[config.mk]
export PLATFORM = ihp-sg13g2
export DESIGN_NAME = naneye_tx_encoder
export DESIGN_NICKNAME = d
export VERILOG_FILES = /design/src/rtl/naneye_tx_encoder.sv
export SDC_FILE = /design/constraint.sdc
export NUM_CORES = 1
export LEC_CHECK = 0
export ABC_AREA = 1
export BUFFER_PORTS_ARGS = -buffer_cell sg13g2_buf_2
export CAP_MARGIN = 10
export CORE_UTILIZATION = 46
export DETAILED_ROUTE_END_ITERATION = 8
export GPL_ROUTABILITY_DRIVEN = 0
export GPL_TIMING_DRIVEN = 0
export PLACE_DENSITY_LB_ADDON = 0.08
export SYNTH_ARGS = -nofsm -noshare
export SYNTH_HDL_FRONTEND = slang
export SYNTH_SLANG_ARGS = --single-unit
[constraint.sdc]
create_clock -name CLOCK -period 3.9 [get_ports CLOCK]
set_clock_uncertainty 0.1 [all_clocks]
set_input_delay 1.17 -clock CLOCK [delete_from_list [all_inputs] [get_ports CLOCK]]
set_output_delay 1.17 -clock CLOCK [all_outputs]
set_load 0.03 [all_outputs]
[src/rtl/naneye_tx_encoder.sv]
// NanEye-style serial transmitter: 10-bit pixels in over valid/ready, Manchester-coded
// words framed by a constant-high frame sync and constant-low line syncs on TX_DATA.
module naneye_tx_encoder #(
   parameter int D_WIDTH         = 10,
   parameter int COLS            = 250,
   parameter int ROWS            = 250,
   parameter int HALF_DIV        = 1,
   parameter int FRAME_SYNC_BITS = 16,
   parameter int LINE_SYNC_BITS  = 8
) (
   input  logic               CLOCK,
   input  logic               RESET_N,
   input  logic               ENABLE,
   input  logic [D_WIDTH-1:0] PIX_DATA,
   input  logic               PIX_VALID,
   output logic               PIX_READY,
   output logic               TX_DATA,
   output logic               TX_OE_N,
   output logic               FRAME_START,
   output logic               LINE_START,
   output logic               UNDERRUN
);

   // state | meaning
   // IDLE  | output disabled, waiting for ENABLE
   // FSYNC | frame sync, TX_DATA held high (Manchester violation)
   // LSYNC | line sync, TX_DATA held low
   // PIXEL | Manchester words: start, data MSB first, stop

   localparam int WORD_BITS = D_WIDTH + 2;
   localparam int SYNC_MAX  = (FRAME_SYNC_BITS > LINE_SYNC_BITS) ? FRAME_SYNC_BITS : LINE_SYNC_BITS;
   localparam int BIT_RANGE = (SYNC_MAX > WORD_BITS) ? SYNC_MAX : WORD_BITS;
   localparam int HALF_W    = (HALF_DIV > 1)  ? $clog2(HALF_DIV)  : 1;
   localparam int BIT_W     = (BIT_RANGE > 1) ? $clog2(BIT_RANGE) : 1;
   localparam int COL_W     = (COLS > 1)      ? $clog2(COLS)      : 1;
   localparam int ROW_W     = (ROWS > 1)      ? $clog2(ROWS)      : 1;

   localparam logic [HALF_W-1:0] HALF_LAST = HALF_W'(HALF_DIV - 1);
   localparam logic [BIT_W-1:0]  FS_LAST   = BIT_W'(FRAME_SYNC_BITS - 1);
   localparam logic [BIT_W-1:0]  LS_LAST   = BIT_W'(LINE_SYNC_BITS - 1);
   localparam logic [BIT_W-1:0]  WORD_LAST = BIT_W'(WORD_BITS - 1);
   localparam logic [COL_W-1:0]  COL_LAST  = COL_W'(COLS - 1);
   localparam logic [ROW_W-1:0]  ROW_LAST  = ROW_W'(ROWS - 1);

   typedef enum logic [1:0] {IDLE, FSYNC, LSYNC, PIXEL} state_t;

   state_t              state, state_nxt;
   logic [HALF_W-1:0]   half_cnt, half_nxt;
   logic                phase, phase_nxt;
   logic [BIT_W-1:0]    bit_cnt, bit_nxt;
   logic [COL_W-1:0]    col_cnt, col_nxt;
   logic [ROW_W-1:0]    row_cnt, row_nxt;
   logic [D_WIDTH-1:0]  word, word_nxt;
   logic                tx_data_nxt, tx_oe_n_nxt, pix_ready_nxt;
   logic                frame_start_nxt, line_start_nxt, underrun_nxt;
   logic                half_end, bit_end, slot_end_nxt, bit_val;
   logic [WORD_BITS-1:0] frame_bits;

   always_ff @(posedge CLOCK or negedge RESET_N) begin
      if (!RESET_N) begin
         state       <= IDLE;
         half_cnt    <= '0;
         phase       <= 1'b0;
         bit_cnt     <= '0;
         col_cnt     <= '0;
         row_cnt     <= '0;
         word        <= '0;
         TX_DATA     <= 1'b0;
         TX_OE_N     <= 1'b1;
         PIX_READY   <= 1'b0;
         FRAME_START <= 1'b0;
         LINE_START  <= 1'b0;
         UNDERRUN    <= 1'b0;
      end else begin
         state       <= state_nxt;
         half_cnt    <= half_nxt;
         phase       <= phase_nxt;
         bit_cnt     <= bit_nxt;
         col_cnt     <= col_nxt;
         row_cnt     <= row_nxt;
         word        <= word_nxt;
         TX_DATA     <= tx_data_nxt;
         TX_OE_N     <= tx_oe_n_nxt;
         PIX_READY   <= pix_ready_nxt;
         FRAME_START <= frame_start_nxt;
         LINE_START  <= line_start_nxt;
         UNDERRUN    <= underrun_nxt;
      end
   end

   always_comb begin
      state_nxt       = state;
      half_nxt        = half_cnt;
      phase_nxt       = phase;
      bit_nxt         = bit_cnt;
      col_nxt         = col_cnt;
      row_nxt         = row_cnt;
      frame_start_nxt = 1'b0;
      line_start_nxt  = 1'b0;
      // PIX_READY marks the transfer edge; a missing pixel is sent as zero, never retried
      word_nxt        = PIX_READY ? (PIX_VALID ? PIX_DATA : '0) : word;
      underrun_nxt    = PIX_READY & ~PIX_VALID;
      half_end        = (half_cnt == HALF_LAST);
      bit_end         = half_end & phase;

      if (state == IDLE) begin
         if (ENABLE) begin
            state_nxt       = FSYNC;
            half_nxt        = '0;
            phase_nxt       = 1'b0;
            bit_nxt         = '0;
            col_nxt         = '0;
            row_nxt         = '0;
            frame_start_nxt = 1'b1;
         end
      end else begin
         if (half_end) begin
            half_nxt  = '0;
            phase_nxt = ~phase;
         end else begin
            half_nxt  = half_cnt + 1'b1;
         end
         if (bit_end) begin
            bit_nxt = bit_cnt + 1'b1;
            case (state)
               FSYNC: begin
                  if (bit_cnt == FS_LAST) begin
                     state_nxt      = LSYNC;
                     bit_nxt        = '0;
                     row_nxt        = '0;
                     line_start_nxt = 1'b1;
                  end
               end
               LSYNC: begin
                  if (bit_cnt == LS_LAST) begin
                     state_nxt = PIXEL;
                     bit_nxt   = '0;
                     col_nxt   = '0;
                  end
               end
               PIXEL: begin
                  if (bit_cnt == WORD_LAST) begin
                     bit_nxt = '0;
                     if (col_cnt != COL_LAST) begin
                        col_nxt = col_cnt + 1'b1;
                     end else if (row_cnt != ROW_LAST) begin
                        row_nxt        = row_cnt + 1'b1;
                        state_nxt      = LSYNC;
                        line_start_nxt = 1'b1;
                     end else if (ENABLE) begin
                        state_nxt       = FSYNC;
                        frame_start_nxt = 1'b1;
                     end else begin
                        state_nxt = IDLE;
                        col_nxt   = '0;
                        row_nxt   = '0;
                     end
                  end
               end
               default: ;
            endcase
         end
      end

      frame_bits = {1'b1, word_nxt, 1'b0};
      bit_val    = 1'b0;
      for (int i = 0; i < WORD_BITS; i++) begin
         if (bit_nxt == BIT_W'(WORD_BITS - 1 - i)) bit_val = frame_bits[i];
      end

      case (state_nxt)
         FSYNC:   tx_data_nxt = 1'b1;
         PIXEL:   tx_data_nxt = bit_val ^ phase_nxt;
         default: tx_data_nxt = 1'b0;
      endcase
      tx_oe_n_nxt = (state_nxt == IDLE);

      // ready lands on the final cycle of the period that precedes each word
      slot_end_nxt  = (half_nxt == HALF_LAST) & phase_nxt;
      pix_ready_nxt = slot_end_nxt &
                      (((state_nxt == LSYNC) && (bit_nxt == LS_LAST)) ||
                       ((state_nxt == PIXEL) && (bit_nxt == WORD_LAST) && (col_nxt != COL_LAST)));
   end

endmodule

Word-level counts from Yosys, hierarchy flattened
Cells that the tools add are included.

Add/subtract/negate cells: 4. Equal/unequal tests: 28. Muxes and demuxes: 69. Bitwise operators: 9. Reductions and logical operators: 10.

Operator list (count): 2-to-1 mux 8 bit (16); one-hot mux 8 bit (2 select lines) (2); 2-to-1 mux 1 bit (31); equality test 4 bit, second input constant (6); 2-to-1 mux 4 bit (6); != test 8 bit, second input constant (3); equality test 4 x 3 -> 1 bit, second input constant (5); 2-to-1 mux 10 bit (2); adder 8 x 1 -> 8 bit, second input constant (2); 2-to-1 mux 2 bit (8); one-hot mux 4 bit (3 select lines) (1); != test 3 bit, second input constant (3); equality test 2 bit, second input constant (4); equality test 4 x 2 -> 1 bit, second input constant (2); AND reduction 7 bit (1); one-hot mux 2 bit (3 select lines) (1); adder 4 x 1 -> 4 bit, second input constant (1); bitwise AND 1 bit (4); equality test 2 x 1 -> 1 bit, second input constant (2); equality test 4 x 1 -> 1 bit, second input constant (1); logical NOT 2 bit (2); logical NOT 4 bit (1); != test 4 bit, second input constant (1); inverter 1 bit (4); other kinds (8) (11).

Bits in registers: 40. Output and inout port bits: 6.

Depth between registers and ports, before layout
Gate-level depths: netlist (run 1).

Depth after elaboration: 19. Gate-level depth with buffers: 17.

Worst setup path before layout (run 1)
No wires, ideal clock.

Path kind: input port to flip-flop. Start: input ENABLE. End: register TX_DATA. Setup time: 0.119 ns. Data arrival time: 2.001 ns. Path slack: 1.680 ns. Stages on the path: 12. Cells stage by stage: inv_1 nor2_2 o21ai_1 nand2_2 nor2_2 nand2_1 o21ai_1 nor3_2 nor2_2 nand2_2 nor2b_1 nor2_2.

Word-level cells in the longest chain between the ends: 16. Elaborated cells on any way between the ends: 38. Classes of those cells: eq/ne (12); mux (24); bitwise (1); reduce/logical (1).

RTL lines: start, declared (line 13) `input logic ENABLE,`; 2-to-1 mux 4 bit (line 107) `if (ENABLE) begin`; 2-to-1 mux 4 bit (line 106) `if (state == IDLE) begin`; equality test 4 bit (line 168) `if (bit_nxt == BIT_W'(WORD_BITS - 1 - i)) bit_val = frame_bits[i];`; 2-to-1 mux 1 bit (11 in a row) (line 168); bitwise XOR 1 bit (line 173) `PIXEL: tx_data_nxt = bit_val ^ phase_nxt;`; one-hot mux 1 bit (2 select lines) * (line 171) `case (state_nxt)`; net tx_data_nxt (line 54) `logic tx_data_nxt, tx_oe_n_nxt, pix_ready_nxt;`; end signal, assigned (line 82) `TX_DATA <= tx_data_nxt;`; end, declared (line 17) `output logic TX_DATA,`.

Mark *: on every way through the listed nets, which the timed path passes. The rest lies on a longest branch. A chain may end at the register's enable or synchronous reset.

Worst setup path after layout (run 1)
Start: input ENABLE. End: register TX_DATA.

Word-level cells in the longest chain between the ends: 16. Elaborated cells on any way between the ends: 38. Classes of those cells: eq/ne (12); mux (24); bitwise (1); reduce/logical (1).

RTL lines: 2-to-1 mux 4 bit * (line 107); 2-to-1 mux 4 bit * (line 106); net bit_nxt[0] (line 50) `logic [BIT_W-1:0] bit_cnt, bit_nxt;`; equality test 4 bit (line 168); 2-to-1 mux 1 bit (10 in a row) (line 168); 2-to-1 mux 1 bit * (line 168); bitwise XOR 1 bit * (line 173); one-hot mux 1 bit (2 select lines) * (line 171); net tx_data_nxt (line 54).

Marks and branches as above.

==> summary.md, run 1 <==
| Metric | Value |
|---|---|
| # diodes | `0` |
| Slowest CP cell | `o21ai_1` |
| Crit path max-delay family | `simple AND/OR/NAND/NOR gates` |
| Port Buffer Count | `19` |
| Net count reported at finish | `391` |
| Synth Flop Type | `dfrbpq_1` |
| Clock Path Buffers | `2` |
| CP most frequent cell | `nand2_2` |
| Htree depth | `3` |
| Setup TNS | `0 ps` |
| Post-CTS Setup Inserts | `0` |
| Largest stage delay on the critical path | `180 ps` |
| Least-Margin Pin Slew | `roughly 270 ps` |
| Unrepaired setup endpoints after global routing | `false` |
| CTS root buf | `buf_4` |
| Synthesized net count | `353` |
| Synth Warn # | `1` |
| Crit path DAT | `2290 ps` |
| Worst Hold Class | `flip-flop to flip-flop` |
| Worst vdd ir | `2.90 mV` |
| Syn avg cell area | `12.9 um^2` |
| Fin crit period | `2280 ps` |
| CTS hold repair buffers | `0` |
| HPWL Detailed | `5.78 mm` |
| Worst skew pair latency | `230 ps` |
| Num tapcells | `0` |
| Critical path data required time | `between 3000 and 4000 ps` |
| Row count | `25` |
| Die height | `around 130 um` |
| CP Depth | `15` |
| First-pass GRT wire length | `12.0 mm` |
| Vias in the first global route | `about 2200` |
| Die Width | `133 um` |
| Die area | `17600 um^2` |
| CP Class | `input pin to flip-flop` |
| Total gr overflow | `0` |
| Detailed Route Iter0 Violations | `94` |
| Wire length on Metal4 | `230 um` |
| Via count | `2121` |
| Largest net degree at the start of global routing | `9` |
| Starting density of the core | `0.477` |
| Worst Setup End Kind | `flip-flop` |
| DR vias/cell | `5.66` |
| CP bufs+invs | `3` |
| Hold_sp | `half_cnt` |
| Most frequent cells in the layout | `96 x nand2_1, 49 x inv_1, 40 x dfrbpq_1` |
| Metal3 wire len | `3.17 mm` |
| Number of max-fanout violations in the final report | `0` |
| Leakage power | `~0.29 uW` |
| First-pass iteration count of the detailed router | `4` |
| Residual DRC | `0` |
| Initial antenna violation count | `0` |
| Post-Layout Cell Count | `375` |
| Crit share post-route | `0.585` |
| Final WL | `7.28 mm` |
| Startpoint Class | `input pin` |
| Worst-path clk slew | `40 ps` |
| Fin. Hold Viols | `0` |
| Worst-path cell chain | `buf_2, inv_1, nor2_2, o21ai_1, nand2_2, inv_2, nor2_2, nand2_1, nand2_1, o21ai_1, nand2_1, nand2_2, nand2_2, nand2_2, nor2_2` |
| Sink Count | `40` |
| Overall Global Routing Usage | `0.0607` |
| Max Freq | `438 MHz` |
| WL per Instance | `~19 um` |
| Max-Cap Viols | `0` |
| Power Density | `268 nW/um^2` |
| #FFs+latches synth | `40` |
| Reg-to-reg critical path startpoint | `bit_cnt[1]` |
| Ratio of cells with drive above 1 in the final layout | `0.179` |
| Worst Hold Depth | `2` |
| Crit path from | `ENABLE` |
| Post-cts sizing count | `0` |
| Metal2 wire length | `around 3.9 mm` |
| Rel. slew slack | `0.894` |
| CTS tree | `done` |
| Placed instance count | `366` |
| Cells after synthesis | `339` |
| CORE AREA | `9160 um^2` |
| Routed Antenna Nets | `0` |
| Setup violators final | `0` |
| Commonest non-fill, non-tap cell in the layout | `nand2_1` |
| Top Ports | `20` |
| Post-synthesis sequential area ratio | `0.448` |
| Max-slew violations | `0` |
| Status | `finished, final reports clean` |
| Layout overhead on the synthesized area | `8.26%` |
| CTS Buf Count | `9` |
| Critical-path maximum fanout | `6` |
| Reg2Reg Depth | `11` |
| Unique masters post-synth | `26` |
| Mapped cell area | `4370 um^2` |
per-stage QoR:
step                instance area (um^2)  utilization  hold WS, ps  worst slack (ps)  total power [uW]
floorplan                           4370            -          165              1680              1010
global placement                    4550        0.496          174              1360              1100
detailed placement                  4600        0.502          180              1370              1110
CTS                                 4730        0.517          192              1610              1280
global route                        4730        0.517          204              1500              1350
finish                              4730        0.517          190              1620              1270
worst reg2reg max path: cells and delay by family, from the launching register on:
| kind | cells | stage delay (ps) |
|---|---|---|
| compound gates | 1 | 50 |
| flops | 1 | 220 |
| simple gates | 10 | 1120 |
routing by layer:
| layer | track usage | part of all wire | up-vias |
|---|---|---|---|
| Metal5 | 0 | 0 | - |
| Metal4 | 0 | 0.032 | 0 |
| Metal3 | 0.0914 | 0.44 | 35 |
| Metal2 | 0.160 | 0.53 | 914 |
| Metal1 | - | - | 1172 |
cell families (layout without fill, tap and decap cells):
family / after synthesis / in the layout / share of synthesized area
AND/OR/NAND/NOR: 190 / 190 / 0.362
XOR/XNOR: 3 / 3 / 0.00996
AO/OA/AOI/OAI: 43 / 43 / 0.0929
buffers and inverters: 63 / 99 / 0.0867
flip-flops: 40 / 40 / 0.448
final cells by class:
type	count	area [um^2]
inverters	62	372
flip-flops and latches	40	1960
multi-input cells	236	2030
repair buffers	27	230
clock buffers	9	131
fillers	561	4430
plain buffers	1	7.26
synth_stat cells (all sizes together) (2+ instances only):
cell type	instances	area [um^2]
dfrbpq	40	1960
nor3	5	74.4
nand3	25	227
a22oi	3	32.5
o21ai	24	218
nor4	2	21.8
a21oi	15	142
nor2b	2	21.8
nand2b	5	45.4
nor2	38	308
nand3b	2	25.4
inv	62	372
nand2	107	816
nand4	2	21.8
xnor2	3	43.5
power by group:
group / switching, uW / internal (uW) / total (uW)
Sequential: 32.3 / 669 / 701
Clock: 90.9 / 84.5 / 176
Combinational: 265 / 128 / 393
path summary, 6_finish.rpt:
path | to | slack [ps]
max reg2reg | PIX_READY | 2280
min reg2reg | half_cnt | 190
min | half_cnt | 190
max | TX_DATA | 1620
min in group asynchronous | row_cnt[3] | 1030
max in group asynchronous | LINE_START | 2070
sequential cells by signal, summed over array words and instances (netlist names):
signal	flops
row_cnt	8
FRAME_START	1
state	2
PIX_READY	1
UNDERRUN	1
col_cnt	8
phase	1
LINE_START	1
bit_cnt	4
word	10
half_cnt	1
TX_OE_N	1
TX_DATA	1
(Power assumes the default switching activity.)
==> inputs of run 2 (changes only) <==
--- a/config.mk
+++ b/config.mk
@@ -5,7 +5,7 @@
 export SDC_FILE = /design/constraint.sdc
 export NUM_CORES = 1
 export LEC_CHECK = 0
-export ABC_AREA = 1
+export ABC_AREA = 0
 export BUFFER_PORTS_ARGS = -buffer_cell sg13g2_buf_2
 export CAP_MARGIN = 10
 export CORE_UTILIZATION = 46
==> constraint.sdc (replaced) <==
create_clock -name CLOCK -period 2.1 [get_ports CLOCK]
set_clock_uncertainty 0.1 [all_clocks]
set_input_delay 0.63 -clock CLOCK [delete_from_list [all_inputs] [get_ports CLOCK]]
set_output_delay 0.63 -clock CLOCK [all_outputs]
set_load 0.03 [all_outputs]
==> run 2 against run 1 <==
Net effect: sequential share of layout area fell by 1.6 points; routed wire length up 15%; highest routed layer is now Metal5; clock power rose by 89%; die area rose by 1.8%; largest power group unchanged; non-clock buffer count grew 19; largest cell class unchanged; critical endpoint is now PIX_READY; critical path type is now flip-flop to flip-flop.
==> summary.md, run 2 <==
| Metric | Value |
|---|---|
| Unique masters post-synth | `33 (+27%)` |
| Largest register by flop count | `word` |
| Compound-Gate Fraction of Synth Area | `0.173 (+0.0801)` |
| Routed Antenna Nets | `0 (unchanged)` |
| First-pass iteration count of the detailed router | `5 (+1)` |
| Mux cell area share after synthesis | `0.0243 (+0.0243)` |
| Number of max-fanout violations in the final report | `0 (unchanged)` |
| Htree depth | `3 (unchanged)` |
| Slowest CP cell | `nor2_1` |
| CP bufs+invs | `2 (-1)` |
| Synth area leaders | `dfrbpq_1 44%, o21ai_1 6.7%, a21o_1 4.3%` |
| Synth Warn # | `1 (unchanged)` |
| Largest net degree at the start of global routing | `9 (unchanged)` |
| Max reg flops | `10 (unchanged)` |
| CP Capture Point | `PIX_READY` |
| Sink Count | `40 (unchanged)` |
| Ratio of cells with drive above 1 in the final layout | `0.148 (-0.0304)` |
| Starting density of the core | `0.482 (+0.00433)` |
| WL per Instance | `24.4 um (+26%)` |
| # diodes | `0 (unchanged)` |
| Seq pwr share | `0.733 (+0.181)` |
| Setup violators final | `0 (unchanged)` |
| Mapped cell area | `4480 um^2 (+2.4%)` |
| Worst-path cell chain | `buf_8, buf_2, and4_2, nand4_1, nor2_1, o21ai_1, a22oi_1, nor2b_1, and4_1, a221oi_1` |
| Status | `finished, final reports clean` |
| Crit path max-delay family | `simple AND/OR/NAND/NOR gates` |
| Die Width | `134 um (+0.88%)` |
| Num tapcells | `0 (unchanged)` |
| Largest stage delay on the critical path | `250 ps (+70 ps)` |
| Vias in the first global route | `2258 (+4.6%)` |
| Final worst slack | `146 ps (-1470 ps)` |
| Switching share of power | `0.142 (-0.164)` |
| Register cell area after layout | `1960 um^2 (unchanged)` |
| Int Pwr | `1200 uW (+36%)` |
| Area of the multi-input gates | `2240 um^2 (+9.9%)` |
| Largest family of logic cells by synthesized area | `simple AND/OR/NAND/NOR gates` |
| Synthesized net count | `312 (-12%)` |
| Crit share post-route | `0.930` |
| Power Density | `284 nW/um^2 (+5.8%)` |
| Final WL | `8.40 mm (+15%)` |
| Critical path data required time | `2090 ps (-1820 ps)` |
| DR vias/cell | `6.63 (+17%)` |
| Combinational share of power | `0.030 (-0.280)` |
| Post-layout instance area | `4930 um^2 (+4.1%)` |
| Setup TNS | `0 ps (unchanged)` |
| Fraction of the mapped netlist area in simple logic gates | `0.297 (-0.0648)` |
| Layout fillers | `551 (-1.8%)` |
| Residual DRC | `0 (unchanged)` |
| Clock group share of total power | `0.237 (+0.099)` |
| Worst Hold Class | `flip-flop to flip-flop` |
| Commonest non-fill, non-tap cell in the layout | `dfrbpq_1` |
| Reg2Reg Depth | `10 (-1)` |
| Max-slew violations | `0 (unchanged)` |
| Net count reported at finish | `360 (-7.9%)` |
| Detailed Route Iter0 Violations | `135 (+44%)` |
| Worst vdd ir | `3.40 mV (+17%)` |
| #FFs+latches synth | `40 (unchanged)` |
| Dominant cell type by area after synthesis | `dfrbpq_1` |
| Fin. Hold Viols | `0 (unchanged)` |
| Crit path DAT | `1940 ps (-350 ps)` |
| Initial antenna violation count | `0 (unchanged)` |
| Leakage power | `0.293 uW (+0.50%)` |
| Leading cell types by count after synthesis | `40 x dfrbpq_1, 33 x o21ai_1, 25 x nand2_1` |
| First-pass GRT wire length | `13.4 mm (+12%)` |
| Row count | `25 (unchanged)` |
| CTS hold repair buffers | `0 (unchanged)` |
| NetSw | `199 uW (-49%)` |
| Worst Setup End Kind | `flip-flop` |
| Post-Place Worst Slack | `-141 ps (-1510 ps)` |
| Synth Flop Type | `dfrbpq_1` |
| CTS root buf | `buf_4` |
| Unrepaired setup endpoints after global routing | `false` |
| Least-Margin Pin Slew | `317 ps (+50.1 ps)` |
| Max Freq | `between 500 and 600 MHz` |
| HPWL Detailed | `6.31 mm (+9.2%)` |
| Largest regs | `word (10), col_cnt (8), row_cnt (8)` |
| Die area | `17900 um^2 (+1.8%)` |
| Via count | `2280 (+7.5%)` |
| Rel. slew slack | `0.874 (-0.0200)` |
| Max-Cap Viols | `0 (unchanged)` |
| Worst-path clk slew | `40 ps (about the same)` |
| Port Buffer Count | `19 (unchanged)` |
| Top-count cell post-synth | `dfrbpq_1` |
| Critical-path maximum fanout | `8 (+2)` |
| Total gr overflow | `0 (unchanged)` |
| CP Class | `flip-flop to flip-flop` |
| Flop2flop setup slack | `150 ps (-2130 ps)` |
| Worst reg2reg endpoint | `PIX_READY` |
| Syn avg cell area | `15.0 um^2 (+16%)` |
| Startpoint Class | `flip-flop` |
| Clock Path Buffers | `2 (unchanged)` |
| CORE AREA | `9300 um^2 (+1.5%)` |
| Top cell type's share of synthesized area | `0.438 (-0.0105)` |
| Area of placed instances | `4760 um^2 (+3.4%)` |
| Worst skew pair latency | `230 ps (about the same)` |
| Cells after synthesis | `298 (-12%)` |
| Fin crit period | `slightly below 2000 ps` |
| Fraction of synthesized cell area in xor and xnor cells | `0.00324 (-0.00672)` |
| Overall Global Routing Usage | `0.0666 (+0.00587)` |
| Reg-to-reg critical path startpoint | `col_cnt[0]` |
| CTS tree | `done` |
| Layout overhead on the synthesized area | `10.1%` |
| Crit path from | `col_cnt[0]` |
| Most frequent cells in the layout | `40 x dfrbpq_1, 33 x o21ai_1, 25 x nand2_1` |
| Die height | `134 um (+0.88%)` |
| Top Ports | `20 (unchanged)` |
| CP Depth | `10 (-5)` |
| CTS Buf Count | `9 (unchanged)` |
| Post-synthesis sequential area ratio | `0.438 (-0.0105)` |
run 2: logic make-up after synthesis:
| group | Yosys count |
|---|---|
| flops | 40 |
| buf+inv | 32 |
| simple gates | 142 |
| compound gates | 77 |
| xor+xnor | 1 |
| mux | 6 |
run 2: metrics by stage:
step / utilization / std cells / total power [uW] / hold slack (ps)
final: 0.530 / 344 / 1400 / 212
after detailed placement: 0.512 / 332 / 1080 / 204
after global routing: 0.530 / 344 / 1440 / 233
after global placement: 0.500 / 317 / 1080 / 197
after CTS: 0.527 / 342 / 1410 / 215
after floorplan: - / 298 / 1050 / 179
run 2: final cells by class:
type                    count  area share
plain buffers              10      0.0342
clock buffers               9      0.0265
inverters                  22      0.0243
multi-input cells         226       0.453
flip-flops and latches     40       0.397
repair buffers             37      0.0640
run 2: worst min-delay path, cell delays in order, from the launching register on:
cell	delay, ps
dfrbpq_1	200
nand2_1	40
o21ai_1	40
run 2: repair_timing:
action / CTS / global route
pin swaps: 1 / 2
setup buffers: 1 / 2
endpoints found under the setup margin: 2 / 9
resized for setup: 0 / 4
run 2: worst min path at each step:
| stage | cells past startpoint | slack, ps | start | endpoint |
|---|---|---|---|---|
| floorplan | 2 | 180 | row_cnt[4] | row_cnt[4] |
| global placement | 2 | 200 | row_cnt[6] | row_cnt[6] |
| detailed placement | 2 | 200 | row_cnt[6] | row_cnt[6] |
| CTS | 2 | 210 | row_cnt[6] | row_cnt[6] |
| global route | 2 | 230 | row_cnt[6] | row_cnt[6] |
| finish | 2 | 210 | row_cnt[6] | row_cnt[6] |
run 2: metal layers:
metal   part of all wire  track usage  wire length [um]
Metal5            0.0036            0                30
Metal2              0.49        0.167              4150
Metal3              0.47        0.106              3920
Metal4             0.035            0               296
run 2: power groups by stage:
stage / clock (uW) / combinational (uW) / sequential [uW]
after global placement: 0 / 38.1 / 1040
final: 332 / 42.1 / 1030
after CTS: 340 / 42.7 / 1030
after global routing: 370 / 46.4 / 1020
after floorplan: 0 / 15.3 / 1040
after detailed placement: 0 / 42.5 / 1040
==> inputs of run 3 (changes only) <==
==> constraint.sdc (replaced) <==
create_clock -name CLOCK -period 2.1 [get_ports CLOCK]
set_clock_uncertainty 0.1 [all_clocks]
set_input_delay 0.42 -clock CLOCK [delete_from_list [all_inputs] [get_ports CLOCK]]
set_output_delay 0.42 -clock CLOCK [all_outputs]
set_load 0.03 [all_outputs]
==> run 3 against run 2 <==
Net effect: core utilization is 0.078 points higher; sequential share of layout area is 0.058 points lower; final cell count up 0.58%; worst hold slack got worse by 0.79 ps; first-iteration DRC count fell by 8.9%; largest cell class unchanged; non-clock buffer count up 2; clock-buffer cell count unchanged; setup slack worse by 43 ps; die area stayed put.
==> summary.md, run 3 (same netlist as run 2, synthesis figures left out) <==
| Metric | Value |
|---|---|
| Largest register by flop count | `word` |
| Detailed Route Iter0 Violations | `123 (-8.9%)` |
| Row count | `25 (unchanged)` |
| CTS tree | `done` |
| Overall Global Routing Usage | `0.0666 (unchanged)` |
| Final core utilization | `0.531 (+0.000781)` |
| Crit path DAT | `2010 ps (+70 ps)` |
| Max-slew violations | `0 (unchanged)` |
| Max Freq | `501 MHz (-2.2%)` |
| Largest net degree at the start of global routing | `9 (unchanged)` |
| Worst skew pair latency | `230 ps (about the same)` |
| Commonest non-fill, non-tap cell in the layout | `dfrbpq_1` |
| Layout overhead on the synthesized area | `10.3%` |
| Number of max-fanout violations in the final report | `0 (unchanged)` |
| Metal3 wire len | `3.87 mm (-1.4%)` |
| WL per Instance | `24.2 um (-0.91%)` |
| Max reg flops | `10 (unchanged)` |
| Worst reg2reg endpoint | `row_cnt[3]` |
| Htree depth | `3 (unchanged)` |
| Crit share post-route | `0.951 (+0.0207)` |
| Status | `finished, final reports clean` |
| Crit path from | `col_cnt[0]` |
| Largest stage delay on the critical path | `240 ps (about the same)` |
| Sink Count | `40 (unchanged)` |
| Die area | `17900 um^2 (unchanged)` |
| Initial antenna violation count | `0 (unchanged)` |
| Post-Place Worst Slack | `-45.2 ps (+96.2 ps)` |
| Largest regs | `word (10), col_cnt (8), row_cnt (8)` |
| Fin. Hold Viols | `0 (unchanged)` |
| Worst Hold Depth | `2 (unchanged)` |
| CORE AREA | `9300 um^2 (unchanged)` |
| Top Ports | `20 (unchanged)` |
| Most frequent cells in the layout | `40 x dfrbpq_1, 33 x o21ai_1, 25 x nand2_1` |
| Slowest CP cell | `and4_2` |
| Wire length on Metal4 | `350 um (+18%)` |
| Port Buffer Count | `19 (unchanged)` |
| Die height | `134 um (unchanged)` |
| HPWL Detailed | `6.31 mm (unchanged)` |
| Power Density | `283 nW/um^2 (-0.38%)` |
| Setup TNS | `0 ps (unchanged)` |
| Final worst slack | `103 ps (-43.4 ps)` |
| Grt Metal2 use | `0.167 (unchanged)` |
| Flop2flop setup slack | `100 ps (-40 ps)` |
| GR peak layer | `Metal2` |
| Metal2 wire length | `4.12 mm (-0.70%)` |
| Worst vdd ir | `3.40 mV (about the same)` |
| Worst Hold Class | `input pin to flip-flop` |
| Fin crit period | `2000 ps (+43.4 ps)` |
| Die Width | `134 um (unchanged)` |
| Final WL | `8.37 mm (-0.33%)` |
| Net count reported at finish | `362 (+0.56%)` |
| Area of placed instances | `4760 um^2 (unchanged)` |
| Least-Margin Pin Slew | `335 ps (+18.5 ps)` |
| Vias in the first global route | `2258 (unchanged)` |
| Critical path data required time | `2120 ps (+30 ps)` |
| Reg2Reg Depth | `13 (+3)` |
| Starting density of the core | `0.482 (unchanged)` |
| GR Util Metal3 | `0.106 (unchanged)` |
| Setup violators final | `0 (unchanged)` |
| Worst-path cell chain | `buf_8, buf_2, and4_2, and4_2, a21oi_2, o21ai_1, and2_1, buf_8, buf_1, nand3_1, buf_4, nor4_2, a21o_1` |
| Rel. slew slack | `0.866 (-0.00736)` |
| First-pass GRT wire length | `13.4 mm (unchanged)` |
| CP Class | `flip-flop to flip-flop` |
| Placed instance count | `332 (unchanged)` |
| Worst-path clk slew | `40 ps (about the same)` |
| Residual DRC | `0 (unchanged)` |
| Clock Path Buffers | `2 (unchanged)` |
| Via count | `2308 (+1.2%)` |
| CTS root buf | `buf_4` |
| Total gr overflow | `0 (unchanged)` |
| # diodes | `0 (unchanged)` |
| Routed Antenna Nets | `0 (unchanged)` |
| Leakage power | `0.292 uW (-0.27%)` |
| CP Capture Point | `row_cnt[3]` |
| Num tapcells | `0 (unchanged)` |
| Reg-to-reg critical path startpoint | `col_cnt[0]` |
| Startpoint Class | `flip-flop` |
| Metal4 GRT Util | `0 (unchanged)` |
| Worst Setup End Kind | `flip-flop` |
| Ratio of cells with drive above 1 in the final layout | `0.142 (-0.00664)` |
| First-pass iteration count of the detailed router | `5 (unchanged)` |
| DR vias/cell | `6.67 (+0.64%)` |
| Post-layout instance area | `4940 um^2 (+0.15%)` |
| Max-Cap Viols | `0 (unchanged)` |
| Post-Layout Cell Count | `346 (+0.58%)` |
| Critical-path maximum fanout | `8 (unchanged)` |
| CTS Buf Count | `9 (unchanged)` |
==> run 3: how the worst min path moves through the flow <==
stage	endpoint	from	slack (ps)
3_5_place_dp	row_cnt[6]	row_cnt[6]	200
6_report	UNDERRUN	PIX_VALID	210
2_1_floorplan	row_cnt[4]	row_cnt[4]	180
5_1_grt	UNDERRUN	PIX_VALID	180
4_1_cts	UNDERRUN	PIX_VALID	200
3_3_place_gp	row_cnt[6]	row_cnt[6]	200
==> run 3: power by group <==
part,internal (uW),switching (uW),total (uW)
logic,19.0,22.9,42.0
clock network,157,171,329
registers,1020,1.39,1030
total,1200,196,1400
==> run 3: final cells by class <==
| cell class | count | area, um^2 |
|---|---|---|
| fill | 551 | 4360 |
| multi-input combinational | 226 | 2230 |
| sequential | 40 | 1960 |
| timing repair buffer | 39 | 328 |
| buffer | 10 | 169 |
| clock buffer | 9 | 131 |
| inverter | 22 | 120 |
==> run 3: routing by layer <==
layer / up-vias / share of wire
Metal5: - / 0.0041
Metal2: 1050 / 0.49
Metal3: 89 / 0.46
Metal4: 3 / 0.042
Metal1: 1166 / -
==> run 3: what timing repair did <==
| item | 4_1_cts | 5_1_grt |
|---|---|---|
| hold buffers | 0 | 0 |
| setup buffers | 1 | 4 |
| resized for setup | 0 | 2 |
| setup endpoints to repair | 2 | 8 |
| pin swaps | 1 | 2 |
==> run 3: through the flow <==
| stage | total power, uW | hold WS [ps] |
|---|---|---|
| final | 1400 | 211 |
| after global routing | 1440 | 184 |
| after CTS | 1410 | 198 |
| after global placement | 1080 | 197 |
| after detailed placement | 1080 | 204 |
| after floorplan | 1050 | 179 |
==> run 3: worst max-delay path, delay by kind of cell (launching register included) <==
family                 cells  cell delay [ps]
AOI/OAI and AO/OA          3              250
buffers and inverters      5              540
DFF                        1              190
and+or+nand+nor            5              800
